$ cat src/rtl/route_arbiter_stage.sv
// route_arbiter_stage
// Buffers flits on the x, y and local inputs, computes dimension-order (X then Y)
// routes for each FIFO head, arbitrates round-robin per output port and emits a
// registered one-cycle route code plus the transferred head flit per input.
// A per-input starvation flag rises after STARVE_LIMIT consecutive blocked cycles.
// Reset note: rst_n is asynchronous and ACTIVE-HIGH (rst_n=1 holds reset).
module route_arbiter_stage #(
    parameter int DATA_W       = 40,
    parameter int COORD_W      = 3,
    parameter int LOCAL_X      = 0,
    parameter int LOCAL_Y      = 0,
    parameter int FIFO_DEPTH   = 2,
    parameter int STARVE_LIMIT = 8
) (
    input  logic              clk,
    input  logic              rst_n,
    input  logic [2:0]        in_valid,
    output logic [2:0]        in_ready,
    input  logic [DATA_W-1:0] din_x,
    input  logic [DATA_W-1:0] din_y,
    input  logic [DATA_W-1:0] din_local,
    input  logic [2:0]        out_ready,
    output logic [1:0]        route_out_x,
    output logic [1:0]        route_out_y,
    output logic [1:0]        route_out_local,
    output logic [DATA_W-1:0] dout_x,
    output logic [DATA_W-1:0] dout_y,
    output logic [DATA_W-1:0] dout_local,
    output logic [2:0]        fail
);

    localparam int PTR_W = (FIFO_DEPTH > 1) ? $clog2(FIFO_DEPTH) : 1;
    localparam int CNT_W = PTR_W + 1;
    localparam int BLK_W = $clog2(STARVE_LIMIT + 1);

    typedef enum logic [1:0] {
        CODE_NONE  = 2'b00,
        CODE_X     = 2'b01,
        CODE_Y     = 2'b10,
        CODE_LOCAL = 2'b11
    } route_code_e;

    // Input index order everywhere: 0 = x, 1 = y, 2 = local.
    logic [DATA_W-1:0] din_a  [3];
    logic [DATA_W-1:0] head   [3];
    route_code_e       req_code [3];

    logic [DATA_W-1:0] mem_q    [3][FIFO_DEPTH];
    logic [DATA_W-1:0] mem_d    [3][FIFO_DEPTH];
    logic [PTR_W-1:0]  wr_ptr_q [3];
    logic [PTR_W-1:0]  wr_ptr_d [3];
    logic [PTR_W-1:0]  rd_ptr_q [3];
    logic [PTR_W-1:0]  rd_ptr_d [3];
    logic [CNT_W-1:0]  count_q  [3];
    logic [CNT_W-1:0]  count_d  [3];
    logic [1:0]        rr_ptr_q [3];
    logic [1:0]        rr_ptr_d [3];
    logic [BLK_W-1:0]  blk_cnt_q [3];
    logic [BLK_W-1:0]  blk_cnt_d [3];
    logic [1:0]        route_q  [3];
    logic [1:0]        route_d  [3];
    logic [DATA_W-1:0] dout_q   [3];
    logic [DATA_W-1:0] dout_d   [3];
    logic [2:0]        fail_q;
    logic [2:0]        fail_d;

    logic [2:0] push;
    logic [2:0] gnt;
    logic [2:0] req_mask [3];
    logic [2:0] grant_oh [3];

    assign din_a[0] = din_x;
    assign din_a[1] = din_y;
    assign din_a[2] = din_local;

    // Round-robin pick: first requester at or after ptr, wrapping x,y,local.
    function automatic logic [2:0] rr_pick(input logic [2:0] req, input logic [1:0] ptr);
        logic [2:0] oh;
        int         idx;
        oh = '0;
        for (int k = 0; k < 3; k++) begin
            idx = (int'(ptr) + k) % 3;
            if (oh == 3'b000 && req[idx]) begin
                oh[idx] = 1'b1;
            end
        end
        return oh;
    endfunction

    // Head flit of each FIFO and its dimension-order route request.
    always_comb begin
        // NOTE: every variable written here gets a default first, so no path can infer a latch.
        for (int i = 0; i < 3; i++) begin
            head[i]     = mem_q[i][rd_ptr_q[i]];
            req_code[i] = CODE_NONE;
            if (count_q[i] != '0) begin
                if (head[i][DATA_W-1 -: COORD_W] != COORD_W'(LOCAL_X)) begin
                    req_code[i] = CODE_X;
                end else if (head[i][DATA_W-1-COORD_W -: COORD_W] != COORD_W'(LOCAL_Y)) begin
                    req_code[i] = CODE_Y;
                end else begin
                    req_code[i] = CODE_LOCAL;
                end
            end
        end
    end

    // Per-output round-robin arbitration and pointer advance.
    always_comb begin
        gnt = '0;
        for (int o = 0; o < 3; o++) begin
            rr_ptr_d[o] = rr_ptr_q[o];
            for (int i = 0; i < 3; i++) begin
                req_mask[o][i] = (req_code[i] == route_code_e'(o + 1)) && out_ready[o];
            end
            grant_oh[o] = rr_pick(req_mask[o], rr_ptr_q[o]);
            gnt         = gnt | grant_oh[o];
            case (grant_oh[o])
                3'b001:  rr_ptr_d[o] = 2'd1;
                3'b010:  rr_ptr_d[o] = 2'd2;
                3'b100:  rr_ptr_d[o] = 2'd0;
                default: rr_ptr_d[o] = rr_ptr_q[o];
            endcase
        end
    end

    // FIFO bookkeeping: ready from registered count only, pop on grant.
    always_comb begin
        mem_d = mem_q;
        for (int i = 0; i < 3; i++) begin
            in_ready[i] = (count_q[i] != CNT_W'(FIFO_DEPTH));
            push[i]     = in_valid[i] && in_ready[i];
            wr_ptr_d[i] = wr_ptr_q[i];
            rd_ptr_d[i] = rd_ptr_q[i];
            count_d[i]  = count_q[i];
            if (push[i]) begin
                mem_d[i][wr_ptr_q[i]] = din_a[i];
                wr_ptr_d[i] = wr_ptr_q[i] + PTR_W'(1);
            end
            if (gnt[i]) begin
                rd_ptr_d[i] = rd_ptr_q[i] + PTR_W'(1);
            end
            case ({push[i], gnt[i]})
                2'b10:   count_d[i] = count_q[i] + CNT_W'(1);
                2'b01:   count_d[i] = count_q[i] - CNT_W'(1);
                default: count_d[i] = count_q[i];
            endcase
        end
    end

    // Registered outputs and starvation counters.
    always_comb begin
        for (int i = 0; i < 3; i++) begin
            route_d[i]   = gnt[i] ? req_code[i] : CODE_NONE;
            dout_d[i]    = gnt[i] ? head[i] : dout_q[i];
            blk_cnt_d[i] = blk_cnt_q[i];
            if (count_q[i] == '0 || gnt[i]) begin
                blk_cnt_d[i] = '0;
            end else if (blk_cnt_q[i] != BLK_W'(STARVE_LIMIT)) begin
                blk_cnt_d[i] = blk_cnt_q[i] + BLK_W'(1);
            end
            fail_d[i] = (blk_cnt_q[i] == BLK_W'(STARVE_LIMIT));
        end
    end

    // FIFO storage; validity is tracked by count_q alone.
    always_ff @(posedge clk) begin
        // NOTE: the data array has no reset; clearing count/pointers is enough to discard contents.
        mem_q <= mem_d;
    end

    // Control state with asynchronous active-high reset.
    always_ff @(posedge clk or posedge rst_n) begin
        // NOTE: state registers use non-blocking assignments so all flops update from pre-edge values.
        if (rst_n) begin
            for (int i = 0; i < 3; i++) begin
                wr_ptr_q[i]  <= '0;
                rd_ptr_q[i]  <= '0;
                count_q[i]   <= '0;
                rr_ptr_q[i]  <= '0;
                blk_cnt_q[i] <= '0;
                route_q[i]   <= CODE_NONE;
                dout_q[i]    <= '0;
            end
            fail_q <= '0;
        end else begin
            wr_ptr_q  <= wr_ptr_d;
            rd_ptr_q  <= rd_ptr_d;
            count_q   <= count_d;
            rr_ptr_q  <= rr_ptr_d;
            blk_cnt_q <= blk_cnt_d;
            route_q   <= route_d;
            dout_q    <= dout_d;
            fail_q    <= fail_d;
        end
    end

    assign route_out_x     = route_q[0];
    assign route_out_y     = route_q[1];
    assign route_out_local = route_q[2];
    assign dout_x          = dout_q[0];
    assign dout_y          = dout_q[1];
    assign dout_local      = dout_q[2];
    assign fail            = fail_q;

endmodule

$ cat config.mk
export PLATFORM = ihp-sg13g2
export DESIGN_NAME = route_arbiter_stage
export DESIGN_NICKNAME = d
export VERILOG_FILES = /design/src/rtl/route_arbiter_stage.sv
export SDC_FILE = /design/constraint.sdc
export NUM_CORES = 1
export LEC_CHECK = 0
export ABC_CLOCK_PERIOD_IN_PS = 3500
export BUFFER_PORTS_ARGS = -buffer_cell sg13g2_buf_4
export CORE_MARGIN = 30
export CORE_UTILIZATION = 52
export CTS_BUF_LIST = sg13g2_buf_2 sg13g2_buf_4 sg13g2_buf_8
export DETAILED_ROUTE_END_ITERATION = 8
export PLACE_DENSITY = 0.87
export SYNTH_ARGS = -nofsm -noshare
export SYNTH_HDL_FRONTEND = slang
export SYNTH_SLANG_ARGS = --single-unit
$ cat constraint.sdc
create_clock -name clk -period 3.5 [get_ports clk]
set_input_delay 0.35 -clock clk [delete_from_list [all_inputs] [get_ports clk]]
set_output_delay 0.35 -clock clk [all_outputs]
set_load 0.03 [all_outputs]
Word level (Yosys, flattened, before mapping). Index checks and enable logic that the tools add are counted. W data, S select, Z words.

Input port bits: 128. Logic and storage cells: 288. Bits in registers: 399. Output and inout bits: 132.

Bitwise logic cells: 14. Reduce and logical (&&, ||, !) cells: 60. Equal/unequal tests: 33. Divide/modulo/power cells: 9. Mux-type cells: 96. Order comparisons: 27. Add/subtract/negate cells: 21.

Operators by type and width (count): $mux W40 (12); $ge A32 B1 Y1 const B (9); $lt A32 B4 Y1 const B (9); $bwmux W80 (3); $mod A32 B3 Y32 const B (6); $demux W40 S1 (3); $mod A3 B3 Y32 const B (3); $logic_and A1 B1 Y1 (30); $mux W1 (30); $mux W3 (9); $reduce_bool A3 Y1 (9); $mux W4 (6); $or A3 B3 Y3 (8); $bmux W1 S2 (9); $demux W1 S2 (9); $eq A2 B2 Y1 const B (9); $logic_not A3 Y1 (6); $mux W2 (9); $pmux W2 S3 (3); $reduce_bool A2 Y1 (9); $add A4 B1 Y4 const B (3); $eq A2 B1 Y1 const B (6); $eq A4 B4 Y1 const B (3); $ge A2 B2 Y1 const B (6); 15 further kinds (51).

Depth between registers and ports, before layout. Gate-level depths: netlist of the first run.

Depth after elaboration: 24. Depth in mapped cells: 11. Gate-level depth less buffers: 7.

Least setup slack after synthesis of the first run. OpenSTA, ideal clock, no wires.

Path kind: reg2reg. From: register rd_ptr_q[2] (netlist bit). To: register dout_q, in the netlist dout_local[10]. Arrival: 1.452 ns. Period minus slack after synthesis: 1.569 ns. Library setup time: 0.118 ns. Buffers on the path: 4. Required time: 3.382 ns. Setup slack: 1.931 ns. Stages on the path, launching flop included: 12. Cells stage by stage: dfrbpq_1 > buf_8 > nor4_2 > a21o_1 > buf_8 > and4_1 > o21ai_1 > a221oi_1 > nand2_2 > buf_8 > buf_16 > mux2_1.

Word-level cells in the longest chain between the ends: 22. Elaborated cells between the ends (all ways): 71. Those cells by class: eq/ne (3); mux (42); bitwise (9); reduce/logical (17).

Ends and longest elaborated chain: start: declaration (line 52) `logic [PTR_W-1:0] rd_ptr_q [3];`; start signal: assignment (line 188) `rd_ptr_q <= rd_ptr_d;`; $not A1 Y2 (implied by the code) (*) (line 94) `head[i] = mem_q[i][rd_ptr_q[i]];`; $mux W40 (implied by the code) (*) (3 in series) (line 94); $reduce_bool A3 Y1 (line 99) `end else if (head[i][DATA_W-1-COORD_W -: COORD_W] != COORD_W'(LOCAL_Y)) begin`; $mux W1 (line 99); $mux W2 (*) (line 97) `if (head[i][DATA_W-1 -: COORD_W] != COORD_W'(LOCAL_X)) begin`; $mux W2 (*) (line 96) `if (count_q[i] != '0) begin`; $eq A2 B1 Y1 / $eq A2 B2 Y1 (equally long branches) (line 114) `req_mask[o][i] = (req_code[i] == route_code_e'(o + 1)) && out_ready[o];`; $logic_and A1 B1 Y1 (line 114); (+4 left out); $logic_not A3 Y1 (line 83) `if (oh == 3'b000 && req[idx]) begin`; $logic_and A1 B1 Y1 (line 83); $mux W3 (line 83); $logic_not A3 Y1 (line 83); $logic_and A1 B1 Y1 (line 83); $mux W3 (line 83); $or A3 B3 Y3 (line 117) `gnt = gnt | grant_oh[o];`; $or A3 B3 Y3 (*) (line 117); end signal: assignment (line 193) `dout_q <= dout_d;`; end: declaration (line 62) `logic [DATA_W-1:0] dout_q [3];`.

Every way passes the cells marked *; elsewhere a longest branch is shown, timed or not. The select of a mux whose other input is x is not followed. A chain may end at the register's enable or synchronous reset.

Final worst setup path of the first run.
From: register rd_ptr_q[0] (netlist bit). To: register dout_q, in the netlist dout_x[10].

Same word-level chain as after synthesis.

==> results of run 1 <==
## power groups by stage
stage          clock [mW]  combinational (mW)  sequential, mW
3_5_place_dp            0                6.22            10.4
6_report             2.46                6.18            10.3
5_1_grt              2.65                6.61            10.5
3_3_place_gp            0                6.08            10.3
2_1_floorplan           0                4.12            10.7
4_1_cts              2.50                6.25            10.3
## registers in the layout, indices dropped and copies added, names as in the netlist
| name | count |
|---|---|
| blk_cnt_q | 12 |
| count_q | 6 |
| dout_local | 40 |
| dout_x | 40 |
| dout_y | 40 |
| fail | 3 |
| mem_q | 240 |
| rd_ptr_q | 3 |
| route_out_local | 2 |
| route_out_x | 2 |
| route_out_y | 2 |
| rr_ptr_q | 6 |
| wr_ptr_q | 3 |
## cell usage in the layout (no fill, tap or decap), drive strengths merged
cell | Yosys | routed
mux2 | 480 | 480
buf | 72 | 428
dfrbpq | 399 | 399
tiehi | 1 | 240
nor2 | 24 | 24
a21oi | 19 | 19
nand2 | 18 | 18
xnor2 | 16 | 16
nor3 | 15 | 15
o21ai | 14 | 14
inv | 12 | 13
nor4 | 12 | 12
nand3 | 11 | 11
a21o | 10 | 10
nor2b | 10 | 10
a221oi | 8 | 8
or2 | 7 | 7
and2 | 6 | 6
nand2b | 6 | 6
and4 | 5 | 5
xor2 | 5 | 5
a22oi | 4 | 4
nand4 | 3 | 3
nand3b | 3 | 3
or4 | 1 | 1
and3 | 1 | 1
or3 | 1 | 1
## synthesized netlist by cell type, types with 8 or more instances
| master | instances |
|---|---|
| nand3_1 | 11 |
| buf_1 | 50 |
| xnor2_1 | 16 |
| nand2_1 | 17 |
| a221oi_1 | 8 |
| buf_8 | 13 |
| nor2_1 | 24 |
| dfrbpq_1 | 399 |
| a21oi_1 | 18 |
| mux2_1 | 480 |
| nor3_1 | 15 |
| o21ai_1 | 14 |
| nor2b_1 | 8 |
| a21o_1 | 10 |
| inv_1 | 12 |
## metrics by stage
| step | std cells | setup slack, ns |
|---|---|---|
| 2_1_floorplan | 1402 | 0.236 |
| 3_3_place_gp | 1693 | 1.05 |
| 3_5_place_dp | 1693 | 1.02 |
| 4_1_cts | 1759 | 1.01 |
| 5_1_grt | 1759 | 0.821 |
| 6_report | 1759 | 1.08 |
## how the worst min path moves through the flow
stage               slack, ns                    start  cells after the start                       to
floorplan                0.27  wr_ptr_q[0]$_DFFE_PP0P_                      1  wr_ptr_q[0]$_DFFE_PP0P_
global placement         0.28  wr_ptr_q[1]$_DFFE_PP0P_                      1  wr_ptr_q[1]$_DFFE_PP0P_
detailed placement       0.29  wr_ptr_q[1]$_DFFE_PP0P_                      1  wr_ptr_q[1]$_DFFE_PP0P_
CTS                      0.20                din_x[12]                      2     mem_q[172]$_DFFE_PP_
global route             0.19                din_x[11]                      2     mem_q[211]$_DFFE_PP_
finish                   0.24                din_x[39]                      2     mem_q[199]$_DFFE_PP_
## kinds of logic (layout without fill, tap and decap cells)
logic type,after synthesis,after routing,share of synthesized area [%]
muxes,480,480,27.8
and+or+nand+nor,123,123,3.81
xor gates and xnor gates,21,21,0.974
DFF,399,399,62.5
AOI/OAI and AO/OA,55,55,1.89
buffers and inverters,84,441,3.01
other,1,240,0.0232
## worst max-delay path, cell delays in order (launching register included)
cell	delay [ns]
dfrbpq_1	0.28
nor4_1	0.10
a21oi_1	0.30
nand4_1	0.26
a21o_1	0.17
a221oi_1	0.58
buf_2	0.27
buf_2	0.16
mux2_1	0.18
## cell type report
type                       instances  area, um^2
clock buffer                      65        1530
clock inverter                     1        5.44
fill                            2604       21000
inverter                          12        65.3
multi-input combinational        679       10800
sequential                       399       19500
tie                              240        1740
timing repair buffer             363        4540
## per-layer routing
| metal | part of all wire (%) | GRT usage, % |
|---|---|---|
| Metal2 | 55 | 20.2 |
| Metal3 | 43 | 12.6 |
| Metal5 | 0 | 0 |
| Metal4 | 1.7 | 0.101 |
==> metrics.txt, run 1 <==
post-synthesis instance total 1,163; clock group share of total power between 10% and 20%; arrival time of data at the critical path endpoint 2.59 ns; worst slew margin relative to its limit 71.8%; max-cap violations 0; Post-CTS Setup Inserts 0; global routing usage summed across all routing layers 8.02%; clock slew at the register clock pins of the worst setup and hold paths 0.03 ns; post-CTS resize count 0; maximum resistive drop on vdd 4.37 mV; smallest hold slack 0.242 ns; result of the run finished clean; die outline area 93,200 um^2; maximum frequency from static timing analysis 0.414 GHz; Layout area overhead 22.2%; library cell with the largest summed area after synthesis dfrbpq_1; clock tree from TritonCTS built; power density over cell area 495 nW/um^2; layout cell share with drive strength beyond 1 19.4%; number of clock sinks 399; Core Util, Final 64.6%; capturing element of the worst setup path dout_x[10]$_DFFE_PP0P_; clock period minus worst slack 2.42 ns; Psw roughly 4.6 mW; initial DRC count about 390; sequential share of power 54.4%; Metal4 wire length approximately 1000 um; top fanout value on the critical path 8; drc violations 0; Setup violations, final 0; flops & latches, synth 399; via count of the first global-routing pass 11,500; sum of net half-perimeters after detailed placement 46,800 um; ant diodes 0; number of buffers added on ports 259; fraction of power spent switching nets 24.4%; num tapcells 0; Final TNS setup 0 ns; number of buffers added by the clock tree synthesis step 59; crit path kind reg2reg; Post-CTS Hold Fix Bufs 0; sum of internal, switching and leakage power 18.9 mW; vertical extent of the die 305 um; cell at the root of the clock tree buf_8; setup slack of the most critical reg-to-reg path ~1.1 ns; number of levels in the clock H-tree 3; global-route wire length before repair 87,000 um; DRT Pass-1 Iters 4; share of the synthesized area in the top cell type 62.5%; buffers from clock root to sink, at most 3; end of the worst register-to-register path dout_x[10]$_DFFE_PP0P_; unrepaired setup endpoints after global routing no; pins over their fanout limit 0; reg-to-reg critical path startpoint rd_ptr_q[0]$_DFFE_PP0P_; final slew viol count 0; worst-margin pin slew 0.706 ns; wire length per cell 32.9 um; total number of vias 10,200; Final Skew 0.00871 ns; number of hold-slack violations in the final timing report 0; number of unique standard cell types used by synthesis 35; total I/O pin count between 200 and 300; type of element capturing the critical path flip-flop; RePlAce Congestion about 0.56; die span in x just over 300 um; final cycle utilization of the critical path 69.1%; routed length on Metal3 24,900 um; total detailed-routing wirelength 57,900 um; Design Area, Final 38,200 um^2; share of the yosys chip area belonging to registers between 60% and 70%; starting density of the core 52.8%; ratio of routed vias to standard cells 5.80; portion of total power attributed to combinational logic 32.6%; combined area of all synthesized cells 31,300 um^2; Synthesis Warnings 1; largest net degree at the start of global routing 9; required time reported for the critical path endpoint 3.68 ns; class of the worst hold path in2reg; post-detailed-route count of antenna-violating nets 0; area of the core region about 59,000 um^2; Main synth FF type dfrbpq_1; remaining global-route overflow 0; cell internal pwr 14.3 mW; Post-DP Area 36,700 um^2; wire length the detailed router placed on Metal2 roughly 32,000 um; standby leakage power 1620 nW; cell types occupying the most area after synthesis dfrbpq_1, mux2_1, buf_1; net count of the finished layout 1,882; critical path startpoint category flip-flop; insertion delay to the later sink of the worst-skew pair approximately 0.30 ns; num rows 64; synthesized area divided by synthesized cell count roughly 27 um^2; launch point of the worst path rd_ptr_q[0]$_DFFE_PP0P_; initial antenna violation count 0; Register-to-Register Path Depth 8
Power figures use the tool's default switching activity.
==> run 2: changes to the inputs <==
==> config.mk (replaced) <==
export PLATFORM = ihp-sg13g2
export DESIGN_NAME = route_arbiter_stage
export DESIGN_NICKNAME = d
export VERILOG_FILES = /design/src/rtl/route_arbiter_stage.sv
export SDC_FILE = /design/constraint.sdc
export NUM_CORES = 1
export LEC_CHECK = 0
export ABC_CLOCK_PERIOD_IN_PS = 2350
export BUFFER_PORTS_ARGS = -buffer_cell sg13g2_buf_4
export CORE_MARGIN = 30
export CORE_UTILIZATION = 58
export CTS_BUF_LIST = sg13g2_buf_2 sg13g2_buf_4 sg13g2_buf_8
export DETAILED_ROUTE_END_ITERATION = 8
export PLACE_DENSITY = 0.92
export SYNTH_ARGS = -nofsm -noshare
export SYNTH_HDL_FRONTEND = slang
export SYNTH_SLANG_ARGS = --single-unit
==> constraint.sdc (replaced) <==
create_clock -name clk -period 2.35 [get_ports clk]
set_input_delay 0.235 -clock clk [delete_from_list [all_inputs] [get_ports clk]]
set_output_delay 0.235 -clock clk [all_outputs]
set_load 0.03 [all_outputs]
==> metrics.txt, run 2 (synthesis gave the netlist of run 1 again) <==
result of the run finished clean (unchanged); sum of net half-perimeters after detailed placement 46,700 um (was 46,800 um); layout cell share with drive strength beyond 1 19.6% (was 19.4%); arrival time of data at the critical path endpoint 2.28 ns (was 2.59 ns); total I/O pin count 260 (unchanged); number of levels in the clock H-tree 3 (unchanged); Post-DP Area 36,800 um^2 (was 36,700 um^2); area of the core region 53,500 um^2 (was 59,200 um^2); critical path startpoint category flip-flop (unchanged); initial antenna violation count 0 (unchanged); commonest cells after routing, fill and taps aside mux2_1, dfrbpq_1, buf_4 (unchanged); remaining global-route overflow 0 (unchanged); Design Area, Final 38,300 um^2 (was 38,200 um^2); Cell Chain, Critical Path buf_1 > nor4_2 > a21oi_2 > and4_1 > o21ai_1 > a221oi_1 > nand2_2 > buf_2 > buf_1 > mux2_1 (was nor4_1 > a21oi_1 > nand4_1 > a21o_1 > a221oi_1 > buf_2 > buf_2 > mux2_1); vertical extent of the die 292 um (was 305 um); unrepaired setup endpoints after global routing no (unchanged); worst-margin pin slew 0.497 ns (was 0.706 ns); top fanout value on the critical path 8 (unchanged); Hold Crit Depth 2 (unchanged); number of buffers added by the clock tree synthesis step 59 (unchanged); destination of the worst hold path mem_q[18]$_DFFE_PP_ (was mem_q[199]$_DFFE_PP_); Layout area overhead 22.4% (was 22.2%); number of buffers added on ports 259 (unchanged); die span in x 292 um (was 305 um); crit path kind reg2reg (unchanged); number of buffers and inverters on the critical path 3 (was 2); post-CTS resize count 0 (unchanged); reg-to-reg critical path startpoint rd_ptr_q[2]$_DFFE_PP0P_ (was rd_ptr_q[0]$_DFFE_PP0P_); clock slew at the register clock pins of the worst setup and hold paths 0.04 ns (was 0.03 ns); total number of vias 10,400 (was 10,200); starting density of the core 58.5% (was 52.8%); most common cell after layout, fill and taps aside mux2_1 (unchanged); ant diodes 0 (unchanged); insertion delay to the later sink of the worst-skew pair 0.30 ns (about the same); sum of internal, switching and leakage power 28.2 mW (was 18.9 mW); ratio of routed vias to standard cells 5.87 (was 5.80); power density over cell area 736 nW/um^2 (was 495 nW/um^2); initial DRC count 453 (was 387); routed length on Metal3 24,700 um (was 24,900 um); required time reported for the critical path endpoint 2.53 ns (was 3.68 ns); Final TNS setup 0 ns (unchanged); delay of the slowest cell on the worst path 0.37 ns (was 0.58 ns); number of clock sinks 399 (unchanged); max reg flops 240 (unchanged); post-detailed-route count of antenna-violating nets 0 (unchanged); slowest library cell on the worst path a221oi_1 (unchanged); standby leakage power 1260 nW (was 1620 nW); clock tree from TritonCTS built (unchanged); Post-CTS Hold Fix Bufs 0 (unchanged); via count of the first global-routing pass 11,500 (about the same); total detailed-routing wirelength 58,000 um (was 57,900 um); class of the worst hold path in2reg (unchanged); largest net degree at the start of global routing 9 (unchanged); num tapcells 0 (unchanged); buffers from clock root to sink, at most 3 (unchanged); min-delay src din_local[18] (was din_x[39]); net count of the finished layout 1,889 (was 1,882); Post-CTS Setup Inserts 0 (unchanged); number of hold-slack violations in the final timing report 0 (unchanged); drc violations 0 (unchanged); Final Skew 0.00669 ns (was 0.00871 ns); end of the worst register-to-register path dout_local[29]$_DFFE_PP0P_ (was dout_x[10]$_DFFE_PP0P_); global-route wire length before repair 86,600 um (was 87,000 um); num rows 61 (was 64); wire length the detailed router placed on Metal2 32,200 um (was 32,000 um); setup slack of the most critical reg-to-reg path 0.25 ns (was 1.08 ns); maximum frequency from static timing analysis 0.476 GHz (was 0.414 GHz); max-cap violations 0 (unchanged); Setup violations, final 0 (unchanged); type of element capturing the critical path flip-flop (unchanged); RePlAce Congestion 0.548 (was 0.556); Metal4 wire length 1080 um (was 1010 um); global routing usage summed across all routing layers 8.70% (was 8.02%); maximum resistive drop on vdd 10.9 mV (was 4.37 mV); clock period minus worst slack 2.10 ns (was 2.42 ns); pins over their fanout limit 0 (unchanged); die outline area 85,400 um^2 (was 93,200 um^2); final cycle utilization of the critical path 89.4% (was 69.1%); worst slew margin relative to its limit 80.2% (was 71.8%); cell occurring most often along the worst timing path buf_1 (was buf_2); wire length per cell 32.9 um (about the same); DRT Pass-1 Iters 5 (was 4); Register-to-Register Path Depth 10 (was 8); register ranked first by flip-flop count mem_q (unchanged); cell at the root of the clock tree buf_8 (unchanged); dominant delay contributor by cell family on the critical path compound AO/OA/AOI/OAI gates (unchanged); final slew viol count 0 (unchanged)
## run 2: metrics by stage
stage	instances	setup slack [ns]	utilization (%)	hold slack [ns]
global placement	1700	0.349	68.8	0.284
global route	1766	0.0407	71.6	0.0814
floorplan	1402	0.528	-	0.271
detailed placement	1700	0.261	68.8	0.290
CTS	1766	0.229	71.6	0.0957
finish	1766	0.250	71.6	0.129
## run 2: area by class of cell
type / instances / area, um^2
clock buffers: 65 / 1530
flip-flops and latches: 399 / 19500
clock inverters: 1 / 5.44
tie cells: 240 / 1740
inverters: 12 / 67.1
multi-input cells: 679 / 10800
repair buffers: 370 / 4600
fillers: 2121 / 15200
## run 2: how the worst max path moves through the flow
stage                       startpoint                    endpoint  slack, ns  cells after the start
2_1_floorplan                    rst_n    blk_cnt_q[0]$_DFFE_PP0P_       0.53                      1
6_report       rd_ptr_q[2]$_DFFE_PP0P_  dout_local[29]$_DFFE_PP0P_       0.25                     10
3_3_place_gp   rd_ptr_q[2]$_DFFE_PP0P_       dout_y[7]$_DFFE_PP0P_       0.35                     10
5_1_grt        rd_ptr_q[2]$_DFFE_PP0P_  dout_local[29]$_DFFE_PP0P_       0.04                     10
4_1_cts        rd_ptr_q[2]$_DFFE_PP0P_  dout_local[29]$_DFFE_PP0P_       0.23                     10
3_5_place_dp   rd_ptr_q[2]$_DFFE_PP0P_  dout_local[29]$_DFFE_PP0P_       0.26                     10
## run 2: per-layer routing
layer   track usage (%)  vias up  part of all wire [%]
Metal1                -     5461                     -
Metal2             22.1     4733                    56
Metal3             13.5      173                    43
Metal4           0.0750        3                   1.9
Metal5                0        -                 0.065
## run 2: power by group
part           internal (mW)  switching (mW)
Sequential              14.0            1.39
Clock                   2.03            1.62
Combinational           5.32            3.89
Total                   21.3            6.90
